$ cat config.mk
export PLATFORM = asap7
export DESIGN_NAME = dht11_scheduler
export DESIGN_NICKNAME = d
export VERILOG_FILES = /design/src/rtl/dht11_scheduler.sv
export SDC_FILE = /design/constraint.sdc
export NUM_CORES = 1
export LEC_CHECK = 0
export ABC_AREA = 1
export BUFFER_PORTS_ARGS = -buffer_cell BUFx2_ASAP7_75t_R
export CAP_MARGIN = 20
export CORE_MARGIN = 2
export CORE_UTILIZATION = 35
export CORNER = WC
export DETAILED_ROUTE_END_ITERATION = 12
export PLACE_DENSITY = 0.5
export RECOVER_POWER = 25
export SYNTH_ARGS = -nofsm -noshare
export SYNTH_HDL_FRONTEND = slang
export SYNTH_SLANG_ARGS = --single-unit
$ cat constraint.sdc
# times in ps, capacitances in fF
create_clock -name clk -period 640 [get_ports clk]
set_input_delay 96 -clock clk [delete_from_list [all_inputs] [get_ports clk]]
set_output_delay 96 -clock clk [all_outputs]
set_load 0.5 [all_outputs]
$ cat src/rtl/dht11_scheduler.sv
// Read sequencer for dht11_controller: periodic/on-demand triggering, holdoff,
// timeout and bounded retry, and a latched copy of the last good reading.
module dht11_scheduler #(
    parameter int unsigned PERIOD_CYC  = 200_000_000,
    parameter int unsigned TIMEOUT_CYC = 3_000_000,
    parameter int unsigned GAP_CYC     = 100_000_000,
    parameter int unsigned MAX_RETRY   = 2
) (
    input  logic        clk,
    input  logic        rst,
    input  logic        enable,
    input  logic        req,
    output logic        dht_start,
    input  logic        dht_done,
    input  logic        dht_valid,
    input  logic [15:0] dht_humidity,
    input  logic [15:0] dht_temperature,
    output logic [15:0] humidity,
    output logic [15:0] temperature,
    output logic        data_valid,
    output logic        update,
    output logic        error,
    output logic [7:0]  err_count,
    output logic        busy,
    output logic [2:0]  state_dbg
);

    typedef enum logic [2:0] {
        IDLE  = 3'd0,
        START = 3'd1,
        WAIT  = 3'd2,
        HOLD  = 3'd3
    } state_t;

    localparam logic [31:0] PERIOD_LAST  = 32'(PERIOD_CYC - 1);
    localparam logic [31:0] TIMEOUT_LAST = 32'(TIMEOUT_CYC - 1);
    localparam logic [31:0] GAP_LOAD     = 32'(GAP_CYC);
    localparam logic [31:0] RETRY_MAX    = 32'(MAX_RETRY);

    state_t      state_q, state_d;
    logic [31:0] period_q, period_d;
    logic [31:0] tmo_q, tmo_d;
    logic [31:0] hold_q, hold_d;
    logic [31:0] retry_q, retry_d;
    logic        pending_q, pending_d;
    logic        retry_pend_q, retry_pend_d;
    logic        dht_start_q, dht_start_d;
    logic [15:0] humidity_q, humidity_d;
    logic [15:0] temperature_q, temperature_d;
    logic        data_valid_q, data_valid_d;
    logic        update_q, update_d;
    logic        error_q, error_d;
    logic [7:0]  err_count_q, err_count_d;
    logic        busy_q, busy_d;
    logic        period_hit;
    logic        attempt_end;

    always_comb begin
        state_d       = state_q;
        period_d      = period_q;
        tmo_d         = tmo_q;
        hold_d        = hold_q;
        retry_d       = retry_q;
        pending_d     = pending_q;
        retry_pend_d  = retry_pend_q;
        dht_start_d   = 1'b0;
        humidity_d    = humidity_q;
        temperature_d = temperature_q;
        data_valid_d  = data_valid_q;
        update_d      = 1'b0;
        error_d       = 1'b0;
        err_count_d   = err_count_q;
        attempt_end   = 1'b0;

        period_hit = enable && (period_q == PERIOD_LAST);
        if (!enable || period_hit) begin
            period_d = '0;
        end else begin
            period_d = period_q + 32'd1;
        end

        case (state_q)
            IDLE: begin
                if (pending_q) begin
                    pending_d   = 1'b0;
                    dht_start_d = 1'b1;
                    state_d     = START;
                end
            end
            START: begin
                tmo_d   = TIMEOUT_LAST;
                state_d = WAIT;
            end
            WAIT: begin
                // A done pulse on the expiry cycle takes precedence over the timeout.
                attempt_end = dht_done || (tmo_q == '0);
                if (dht_done && dht_valid) begin
                    humidity_d    = dht_humidity;
                    temperature_d = dht_temperature;
                    update_d      = 1'b1;
                    data_valid_d  = 1'b1;
                    retry_d       = '0;
                end else if (attempt_end) begin
                    if (retry_q < RETRY_MAX) begin
                        retry_d      = retry_q + 32'd1;
                        retry_pend_d = 1'b1;
                    end else begin
                        error_d     = 1'b1;
                        retry_d     = '0;
                        err_count_d = (err_count_q == 8'hFF) ? err_count_q : err_count_q + 8'd1;
                    end
                end
                if (attempt_end) begin
                    hold_d  = GAP_LOAD;
                    state_d = HOLD;
                end else begin
                    tmo_d = tmo_q - 32'd1;
                end
            end
            HOLD: begin
                // Leaving on the 1->0 step gives exactly GAP_CYC holdoff cycles.
                if (hold_q <= 32'd1) begin
                    hold_d = '0;
                    if (retry_pend_q) begin
                        retry_pend_d = 1'b0;
                        dht_start_d  = 1'b1;
                        state_d      = START;
                    end else begin
                        state_d = IDLE;
                    end
                end else begin
                    hold_d = hold_q - 32'd1;
                end
            end
            default: begin
                state_d = IDLE;
            end
        endcase

        if (req || period_hit) begin
            pending_d = 1'b1;
        end

        busy_d = (state_d != IDLE);
    end

    always_ff @(posedge clk) begin
        if (rst) begin
            state_q       <= IDLE;
            period_q      <= '0;
            tmo_q         <= '0;
            hold_q        <= '0;
            retry_q       <= '0;
            pending_q     <= 1'b0;
            retry_pend_q  <= 1'b0;
            dht_start_q   <= 1'b0;
            humidity_q    <= '0;
            temperature_q <= '0;
            data_valid_q  <= 1'b0;
            update_q      <= 1'b0;
            error_q       <= 1'b0;
            err_count_q   <= '0;
            busy_q        <= 1'b0;
        end else begin
            state_q       <= state_d;
            period_q      <= period_d;
            tmo_q         <= tmo_d;
            hold_q        <= hold_d;
            retry_q       <= retry_d;
            pending_q     <= pending_d;
            retry_pend_q  <= retry_pend_d;
            dht_start_q   <= dht_start_d;
            humidity_q    <= humidity_d;
            temperature_q <= temperature_d;
            data_valid_q  <= data_valid_d;
            update_q      <= update_d;
            error_q       <= error_d;
            err_count_q   <= err_count_d;
            busy_q        <= busy_d;
        end
    end

    assign dht_start   = dht_start_q;
    assign humidity    = humidity_q;
    assign temperature = temperature_q;
    assign data_valid  = data_valid_q;
    assign update      = update_q;
    assign error       = error_q;
    assign err_count   = err_count_q;
    assign busy        = busy_q;
    assign state_dbg   = state_q;

endmodule

$ cat asap7_excerpts/config.mk
# Some lines of asap7/config.mk
# A value set with ?= is a default, which the design's own settings replace.
export DONT_USE_CELLS          = *x1p*_ASAP7* *xp*_ASAP7*
export DONT_USE_CELLS          += SDF* ICG*
export IO_PLACER_H             ?= M4
export IO_PLACER_V             ?= M5
export MIN_ROUTING_LAYER       ?= M2
export MIN_CLK_ROUTING_LAYER   ?= M4
export MAX_ROUTING_LAYER       ?= M7
$ cat asap7_excerpts/tech.lef
# Some lines of asap7/lef/asap7_tech_1x_201209.lef
LAYER M2
  TYPE ROUTING ;
  DIRECTION HORIZONTAL ;
  WIDTH 0.018 ;
  PITCH 0.045 0.036 ;
END M2
LAYER M3
  TYPE ROUTING ;
  DIRECTION VERTICAL ;
  PITCH 0.036 ;
  WIDTH 0.018 ;
END M3
LAYER M4
  TYPE ROUTING ;
  DIRECTION HORIZONTAL ;
  PITCH 0.048 ;
  WIDTH 0.024 ;
END M4
LAYER M5
  TYPE ROUTING ;
  DIRECTION VERTICAL ;
  PITCH 0.048 ;
  WIDTH 0.024 ;
END M5
LAYER M6
  TYPE ROUTING ;
  DIRECTION HORIZONTAL ;
  PITCH 0.064 ;
  WIDTH 0.032 ;
END M6
LAYER M7
  TYPE ROUTING ;
  DIRECTION VERTICAL ;
  PITCH 0.064 ;
  WIDTH 0.032 ;
  TYPE ROUTING ;
  DIRECTION VERTICAL ;
END M7
# Some lines of asap7/lef/asap7sc7p5t_28_R_1x_220121a.lef
SITE asap7sc7p5t
  CLASS CORE ;
  SIZE 0.054 BY 0.270 ;
END asap7sc7p5t
$ cat asap7_excerpts/setRC.tcl
# Some lines of asap7/setRC.tcl
# kohm/um and fF/um, for estimates until the routed wires are extracted.
set_layer_rc -layer M2 -resistance 4.62311E-02 -capacitance 1.84542E-01
set_layer_rc -layer M3 -resistance 3.63251E-02 -capacitance 1.53955E-01
set_layer_rc -layer M4 -resistance 2.03083E-02 -capacitance 1.89434E-01
set_layer_rc -layer M5 -resistance 1.93005E-02 -capacitance 1.71593E-01
set_layer_rc -layer M6 -resistance 1.18619E-02 -capacitance 1.76146E-01
set_layer_rc -layer M7 -resistance 1.25311E-02 -capacitance 1.47030E-01
set_wire_rc -signal -resistance 3.23151E-02 -capacitance 1.73323E-01
set_wire_rc -clock -resistance 5.13971E-02 -capacitance 1.44549E-01
$ cat asap7_excerpts/cells.lib
/* An excerpt, not the whole library; the values are those that the flow read. It holds, for a
   selection of cell families, the type with the most instances after synthesis. Some cells of the
   worst setup path after synthesis are included. Some of that path's arcs have their delay table,
   with only the index points near the path's slews and loads. Units and nominal conditions, the
   same in each file, are given once. Other cells, attributes and tables are omitted. */
/* asap7/lib/NLDM/asap7sc7p5t_AO_RVT_SS_nldm_211120.lib.gz */
library (asap7sc7p5t_AO_RVT_SS_nldm_211120) {
  delay_model : table_lookup;
  capacitive_load_unit (1,ff);
  leakage_power_unit : "1pW";
  time_unit : "1ps";
  voltage_unit : "1V";
  input_threshold_pct_fall : 50;
  input_threshold_pct_rise : 50;
  nom_temperature : 100;
  nom_voltage : 0.63;
  output_threshold_pct_fall : 50;
  output_threshold_pct_rise : 50;
  slew_lower_threshold_pct_fall : 10;
  slew_lower_threshold_pct_rise : 10;
  slew_upper_threshold_pct_fall : 90;
  slew_upper_threshold_pct_rise : 90;
  operating_conditions (PVT_0P63V_100C) {
    process : 1;
    temperature : 100;
    voltage : 0.63;
  }
  cell (AOI21x1_ASAP7_75t_R) {
    area : 0.11664;
    leakage_power () {
      value : 1808.77;
    }
    pin (Y) {
      direction : output;
      function : "(!A1 * !B) + (!A2 * !B)";
      max_capacitance : 23.04;
    }
    pin (A1) {
      direction : input;
      capacitance : 1.02945;
      rise_capacitance : 1.02081;
      fall_capacitance : 1.02945;
    }
    pin (A2) {
      direction : input;
      capacitance : 0.885352;
      rise_capacitance : 0.885352;
      fall_capacitance : 0.883103;
    }
    pin (B) {
      direction : input;
      capacitance : 1.06635;
      rise_capacitance : 1.06635;
      fall_capacitance : 1.06424;
    }
  }
}
/* asap7/lib/NLDM/asap7sc7p5t_INVBUF_RVT_SS_nldm_220122.lib.gz */
library (asap7sc7p5t_INVBUF_RVT_SS_nldm_211120) {
  lu_table_template (delay_template_7x7_x1) {
    variable_1 : input_net_transition;
    variable_2 : total_output_net_capacitance;
  }
  cell (INVx1_ASAP7_75t_R) {
    area : 0.04374;
    leakage_power () {
      value : 707.158;
    }
    pin (Y) {
      direction : output;
      function : "!A";
      max_capacitance : 46.08;
    }
    pin (A) {
      direction : input;
      capacitance : 0.578766;
      rise_capacitance : 0.578766;
      fall_capacitance : 0.578112;
    }
  }
  cell (INVx2_ASAP7_75t_R) {
    area : 0.05832;
    pin (Y) {
      direction : output;
      function : "!A";
      max_capacitance : 92.16;
      timing () {
        related_pin : "A";
        timing_sense : negative_unate;
        timing_type : combinational;
        cell_fall (delay_template_7x7_x1) {
          index_1 ("40, 80");
          index_2 ("2.88, 5.76");
          values ( \
            "22.8326, 31.5101", \
            "31.2309, 43.3065" \
          );
        }
      }
    }
    pin (A) {
      direction : input;
      capacitance : 1.10936;
      rise_capacitance : 1.10936;
      fall_capacitance : 1.10765;
    }
  }
}
/* asap7/lib/NLDM/asap7sc7p5t_SEQ_RVT_SS_nldm_220123.lib */
library (asap7sc7p5t_SEQ_RVT_SS_nldm_220123) {
  lu_table_template (delay_template_7x7) {
    variable_1 : input_net_transition;
    variable_2 : total_output_net_capacitance;
  }
  cell (DFFHQNx1_ASAP7_75t_R) {
    area : 0.2916;
    leakage_power () {
      value : 3148.24;
    }
    pin (QN) {
      direction : output;
      function : "IQN";
      max_capacitance : 46.08;
      timing () {
        related_pin : "CLK";
        timing_sense : non_unate;
        timing_type : rising_edge;
        cell_fall (delay_template_7x7) {
          index_1 ("5, 10");
          index_2 ("2.88, 5.76, 11.52");
          values ( \
            "90.3294, 109.369, 140.568", \
            "92.1511, 111.196, 142.39" \
          );
        }
      }
    }
    pin (CLK) {
      direction : input;
      capacitance : 0.446638;
      rise_capacitance : 0.446567;
      fall_capacitance : 0.446638;
    }
    pin (D) {
      direction : input;
      capacitance : 0.524726;
      rise_capacitance : 0.524726;
      fall_capacitance : 0.518657;
    }
    ff (IQN,IQNN) {
      clocked_on : "CLK";
      next_state : "!D";
    }
  }
}
/* asap7/lib/NLDM/asap7sc7p5t_SIMPLE_RVT_SS_nldm_211120.lib.gz */
library (asap7sc7p5t_SIMPLE_RVT_SS_nldm_211120) {
  lu_table_template (delay_template_7x7_x1) {
    variable_1 : input_net_transition;
    variable_2 : total_output_net_capacitance;
  }
  cell (NAND2x1_ASAP7_75t_R) {
    area : 0.08748;
    leakage_power () {
      value : 1019.9;
    }
    pin (Y) {
      direction : output;
      function : "(!A) + (!B)";
      max_capacitance : 46.08;
    }
    pin (A) {
      direction : input;
      capacitance : 0.924899;
      rise_capacitance : 0.924899;
      fall_capacitance : 0.89242;
    }
    pin (B) {
      direction : input;
      capacitance : 0.924444;
      rise_capacitance : 0.924352;
      fall_capacitance : 0.924444;
    }
  }
  cell (NAND2x2_ASAP7_75t_R) {
    area : 0.1458;
    pin (Y) {
      direction : output;
      function : "(!A) + (!B)";
      max_capacitance : 92.16;
      timing () {
        related_pin : "A";
        timing_sense : negative_unate;
        timing_type : combinational;
        cell_rise (delay_template_7x7_x1) {
          index_1 ("10, 20, 40, 80");
          index_2 ("1.44, 2.88, 5.76, 11.52");
          values ( \
            "16.5753, 21.4107, 30.8339, 49.3791", \
            "20.1572, 24.9434, 34.3372, 53.0471", \
            "26.9107, 32.4294, 42.0363, 60.6491", \
            "36.1558, 43.7543, 56.1302, 75.4847" \
          );
        }
      }
    }
    pin (A) {
      direction : input;
      capacitance : 1.79122;
      rise_capacitance : 1.79122;
      fall_capacitance : 1.73033;
    }
    pin (B) {
      direction : input;
      capacitance : 1.91095;
      rise_capacitance : 1.91095;
      fall_capacitance : 1.90864;
    }
  }
  cell (NOR2x1_ASAP7_75t_R) {
    area : 0.08748;
    leakage_power () {
      value : 1352.53;
    }
    pin (Y) {
      direction : output;
      function : "(!A * !B)";
      max_capacitance : 46.08;
      timing () {
        related_pin : "B";
        timing_sense : negative_unate;
        timing_type : combinational;
        cell_rise (delay_template_7x7_x1) {
          index_1 ("40, 80, 160");
          index_2 ("0.72, 1.44");
          values ( \
            "20.4932, 26.8619", \
            "25.4163, 33.7926", \
            "30.898, 42.3245" \
          );
        }
      }
    }
    pin (A) {
      direction : input;
      capacitance : 0.940205;
      rise_capacitance : 0.913092;
      fall_capacitance : 0.940205;
    }
    pin (B) {
      direction : input;
      capacitance : 0.955654;
      rise_capacitance : 0.955654;
      fall_capacitance : 0.953931;
    }
  }
}
; ---- Word level (Yosys, flattened, before mapping)
; Cells that the tools add are included.
[totals]
register_bits = 178
latch_bits = 0
ram_bits = 0
rom_bits = 0
inputBits = 38
n_memories = 0
[classes]
add_sub_neg = 5
multipliers = 0
div_mod_pow = 0
order_cmp = 2
n_eq_ne = 10
n_shift = 0
muxes = 26
bitwise_logic = 5
reduce_logical = 22
[ops]
columns = operator, count
row1 = two-way mux 32 bit, 6
row2 = case mux 32 bit (2 select lines), 2
row3 = "adder 32 x 1 -> 32 bit, second input constant", 2
row4 = "subtractor 32 x 1 -> 32 bit, second input constant", 2
row5 = "equality test 32 x 28 -> 1 bit, second input constant", 1
row6 = "less-or-equal comparator 32 x 1 -> 1 bit, second input constant", 1
row7 = logical NOT 32 bit, 1
row8 = "less-than comparator 32 x 2 -> 1 bit, second input constant", 1
row9 = two-way mux 1 bit, 12
row10 = case mux 3 bit (4 select lines), 1
row11 = "inequality test 2 bit, second input constant", 5
row12 = AND reduction 5 bit, 2
row13 = two-way mux 3 bit, 3
row14 = "adder 8 x 1 -> 8 bit, second input constant", 1
row15 = "equality test 8 bit, second input constant", 1
row16 = AND reduction 2 bit, 4
row17 = nonzero test 2 bit, 4
row18 = "equality test 3 x 2 -> 1 bit, second input constant", 2
row19 = NOT 1 bit, 5
row20 = case mux 1 bit (2 select lines), 2
row21 = OR reduction 2 bit, 2
row22 = OR reduction 4 bit, 1
row23 = "equality test 3 x 1 -> 1 bit, second input constant", 1
row24 = logical NOT 3 bit, 1
row25 = 4 further kinds, 7

; ---- Depth between registers and ports, before layout
[logic_depth]
word_depth = 5
ltp_mapped = 12

; ---- Worst setup path after synthesis
; Ideal clock, no wire load.
[synth_timing]
path_kind = register to register
start = register tmo_q[1]
end = register hold_q[11]
setup_time_ps = 28.4
arrival_ps = 489.8
required_ps = 611.6
setup_slack_ps = 121.8
stages_incl_launch_ff = 12
n_path_buf = 1
period_less_slack_ps = 518.2
cell_sequence = DFFHQNx1 NAND2x2 NOR2x2 NAND2x2 NOR2x2 NAND2x2 OAI21x1 AOI21x1 INVx2 BUFx3 NOR2x1 OA21x2
[synth_between]
elab_chain_cells = 4
[synth_lines]
columns = element, line
row1 = from (decl), 42  ; logic [31:0] tmo_q, tmo_d;
row2 = from (signal assigned), 167  ; tmo_q <= tmo_d;
row3 = logical NOT 32 bit, 96  ; attempt_end = dht_done || (tmo_q == '0);
row4 = logical OR 1 bit, 96
row5 = inequality test 2 bit (no source line), n/a
row6 = AND reduction 2 bit (no source line), n/a
row7 = to (signal assigned), 168  ; hold_q <= hold_d;
row8 = to (decl), 43  ; logic [31:0] hold_q, hold_d;
; Every way passes these cells.
; A chain may end at the register's enable or synchronous reset.

; ---- Worst setup path after layout
[layout_timing]
start = register tmo_q[1]
end = register hold_q[2]
; Same word-level chain as after synthesis.

; ---- Use of the excerpt's cells after synthesis
[synth_cell_usage]
columns = cell_type, count, total_area_um2
row1 = INVx1, 152, 6.648
row2 = DFFHQNx1, 147, 42.865
row3 = NAND2x1, 110, 9.623
row4 = AOI21x1, 82, 9.564
row5 = NOR2x1, 79, 6.911
row6 = NAND2x2, 5, 0.729
row7 = INVx2, 4, 0.233
row8 = other types (20), 369, 37.748
row9 = total, 948, 114.322

; ---- Worst setup path after synthesis, arc by arc
; Ideal clock, no wire load.
[synth_path_start]
path_kind = register to register
launch_clock_arrival_ps = 0.0
[synth_arcs]
columns = cell_type, arc, edges, input_slew_ps, fanout, output_load_fF, cell_delay_ps, t_out_ps
row1 = DFFHQNx1, CLK to QN, rise to fall, 0.0, 3, 3.88, 95.1, 95.1
row2 = NAND2x2, B to Y, fall to rise, 64.2, 3, 3.50, 38.2, 133.3
row3 = NOR2x2, A to Y, rise to fall, 44.1, 4, 4.39, 33.4, 166.7
row4 = NAND2x2, A to Y, fall to rise, 35.6, 5, 5.00, 37.8, 204.5
row5 = NOR2x2, B to Y, rise to fall, 49.2, 6, 5.17, 35.2, 239.7
row6 = NAND2x2, A to Y, fall to rise, 37.2, 3, 2.41, 29.6, 269.3
row7 = OAI21x1, A2 to Y, rise to fall, 32.7, 5, 5.55, 39.7, 309.0
row8 = AOI21x1, A2 to Y, fall to rise, 59.7, 4, 3.05, 43.2, 352.2
row9 = INVx2, A to Y, rise to fall, 60.1, 8, 4.64, 33.4, 385.5
row10 = BUFx3, A to Y, fall to fall, 36.1, 10, 10.37, 52.7, 438.3
row11 = NOR2x1, B to Y, fall to rise, 41.3, 1, 0.51, 18.8, 457.0
row12 = OA21x2, A1 to Y, rise to rise, 23.9, 1, 0.52, 32.8, 489.8
[synth_path_end]
arrival_ps = 489.8
required_ps = 611.6
setup_slack_ps = 121.8

==> metrics <==
LEAKAGE between 1500 and 2000 nW; #FFs+latches synth 147; WP data required around 740 ps; PortBufs 84; I/O pins 86; vias in the first global route between 7000 and 8000; worst hold endpoint hold_q[14]; RSZ-0062 raised after global routing false; CP arrival ~680 ps; internal power about 0.00047 W; 1st-pass router iterations 3; Max-cap violations 0; final net count between 1000 and 1500; Placer Congestion 0.537; post-synthesis compound-gate area fraction between 20% and 30%; period utilization 90.4%; Placement Setup Slack between 60 and 70 ps; FP Rows 66; Iteration-0 DRC Markers between 100 and 150; Syn Nets 986; biggest area consumer among synthesized cells DFFHQNx1; Hold Fails Final Rpt 0; TritonCTS clock tree built; die width approximately 22 um; switch share around 30%; run status completed; Clock power frac a little under two fifths; Final ANT Viol Nets 0; Hold Slack 20.0 ps; register-to-register setup slack ~60 ps; Synth Cell Area between 100 and 150 um^2; global-route wire length before repair roughly 3600 um; Reg2Reg Capture Point hold_q[2]; sequential share of power between 30% and 40%; Avg WL per Cell roughly 1.9 um; # Post-CTS Setup Buffers 0; top-count cell post-synth INVx1; Mapped Cells approximately 950; Synth top area share between 30% and 40%; antenna cells 0; Num CTS Buffers 17; GRT Overall Usage approximately 5.8%; drt total wl around 2300 um; Initial Util between 30% and 40%; Psw between 0.0002 and 0.00025 W; post-synthesis simple-gate area fraction between 20 and 30%; Comb pwr share 26.4%; yosys warns 1; area share of fa/ha/maj cells after synthesis 0%; residual DRC count 0; Worst Tran Pin Value a little under 200 ps; DPL Wire Length 1690 um; Setup crit end kind flop; H-tree levels 4; worst reg2reg path depth 10; XOR/XNOR Fraction of Synth Area about 3.4%; WS Path Type reg2reg; main combinational cell family by area after synthesis simple AND/OR/NAND/NOR gates; Peak VDD IR roughly 1.5 mV; placed cell area ~120 um^2; top post-synthesis cells by area DFFHQNx1 37%, NAND2x1 8.4%, AOI21x1 8.4%; Worst Hold Depth 2; Hold Path Class in2reg; clock skew between 8 and 9 ps; relative slew slack between 30% and 40%; worst r2r src tmo_q[1]; die area a little under 500 um^2; share of layout cells above drive strength 1 approximately 29%; post-route minimum period slightly below 600 ps; crit-path max FO 10; cell area after layout between 100 and 150 um^2; area delta synth->final 15.1%; Vias/cell approximately 6.4; Root Driver BUFx4; gr ovfl total 0; Avg Inst Size Synth roughly 0.12 um^2; setup slack after layout approximately 62 ps; Seq/Total Area, Yosys a little under two fifths; async set or reset register ratio after synthesis 0%; Vias around 7800; die height 22.1 um; largest net degree at the start of global routing 45; hold_sp rst; Critical path origin tmo_q[1]; Setup-failing EPs final 0; Synth cell types 27; FMAX 1730 MHz; top post-synthesis cells by count 152 x INVx1, 147 x DFFHQNx1, 110 x NAND2x1; startpoint types flop; clk sinks about 150; setup_tns 0 ps; Clk Latency, worst-skew pair 127 ps; Main synth FF type DFFHQNx1; post-cts gate resize count 0; Max Slew Vio Count 0; pwr dens about 5000 mW/mm^2; area of the core around 320 um^2; Worst-path clk slew about 24 ps; CTS max path bufs 2
-- worst max path at each step --
stage / end
finish: hold_q[2]
global route: hold_q[9]
CTS: hold_q[25]
detailed placement: hold_q[19]
global placement: period_q[14]
floorplan: hold_q[11]
-- cell families (layout without fill, tap and decap cells) --
logic type,Yosys count,in the layout
AOI/OAI and AO/OA,255,255
xor gates and xnor gates,24,24
other,1,1
and+or+nand+nor,331,331
DFF,147,147
buffers and inverters,190,317
-- timing repair --
| item | CTS | global route |
|---|---|---|
| hold buffers | 26 | 6 |
| setup endpoints to repair | 0 | 0 |
| hold endpoints to repair | 26 | 6 |
-- worst max-delay path, stage by stage, from the launching register on --
cell	delay (ps)
DFFHQNx1	104
NAND2x2	40
NOR2x2	35
NAND2x2	40
NOR2x2	38
NAND2x2	32
OAI21x1	43
AOI21x1	36
INVx2	43
AO21x1	99
AOI21x1	35
-- layout make-up --
cell class                      count  area [um^2]
Fill cell                        1602          189
Multi-Input combinational cell    610         61.6
Sequential cell                   147         42.9
Timing Repair Buffer              129         9.62
Inverter                          156         6.91
Clock buffer                       26         6.20
Tap cell                          132         3.85
Clock inverter                      6        0.467
Tie cell                            1       0.0437
-- state kept, by name, indices dropped and copies added (netlist names) --
signal	cells
busy	1
data_valid	1
dht_start	1
err_count	8
error	1
hold_q	32
humidity	16
pending_q	1
period_q	32
retry_pend_q	1
retry_q	2
state_dbg	2
temperature	16
tmo_q	32
update	1
-- routing by layer --
metal | up-vias | wire (um) | GRT usage, % | part of all wire (%)
M6 | 0 | 0 | 0 | 0
M3 | 255 | 1100 | 11.3 | 48
M2 | 4175 | 1030 | 13.5 | 45
M5 | 0 | 72 | 1.65 | 3.1
M7 | - | 0 | 0 | 0
M4 | 83 | 109 | 1.76 | 4.7
M1 | 3270 | - | - | -
-- power groups by stage --
stage | Combinational [W] | Sequential (W) | Clock, W
after floorplan | 0.000158 | 0.000251 | 0
after global placement | 0.000178 | 0.000252 | 0
after detailed placement | 0.000177 | 0.000252 | 0
after CTS | 0.000180 | 0.000245 | 0.000259
after global routing | 0.000190 | 0.000246 | 0.000265
final | 0.000179 | 0.000245 | 0.000254
-- layout by cell type, fill, tap and decap left out, types with 2 or more instances in the layout --
| master | count |
|---|---|
| XNOR2x2 | 4 |
| OR3x1 | 19 |
| AND2x2 | 25 |
| OR2x2 | 11 |
| OA21x2 | 78 |
| BUFx3 | 5 |
| NOR2x2 | 2 |
| AOI21x1 | 82 |
| BUFx2 | 122 |
| NAND3x1 | 14 |
| OR4x1 | 9 |
| DFFHQNx1 | 147 |
| AND3x1 | 43 |
| XOR2x2 | 20 |
| INVx3 | 6 |
| BUFx10 | 18 |
| NAND2x1 | 110 |
| NAND2x2 | 5 |
| OA211x2 | 2 |
| INVx1 | 151 |
| AND4x1 | 12 |
| BUFx4f | 2 |
| BUFx24 | 5 |
| BUFx6f | 2 |
| AO21x1 | 55 |
| NOR2x1 | 79 |
| OAI21x1 | 38 |
| INVx2 | 4 |
-- metrics by stage --
stage	std cells	utilization, %	power [W]
after floorplan	948	-	0.000409
after global placement	1143	38.3	0.000430
after detailed placement	1143	38.3	0.000430
after CTS	1201	40.9	0.000683
after global routing	1207	41.1	0.000700
final	1207	41.1	0.000678
Power figures use the tool's default switching activity.
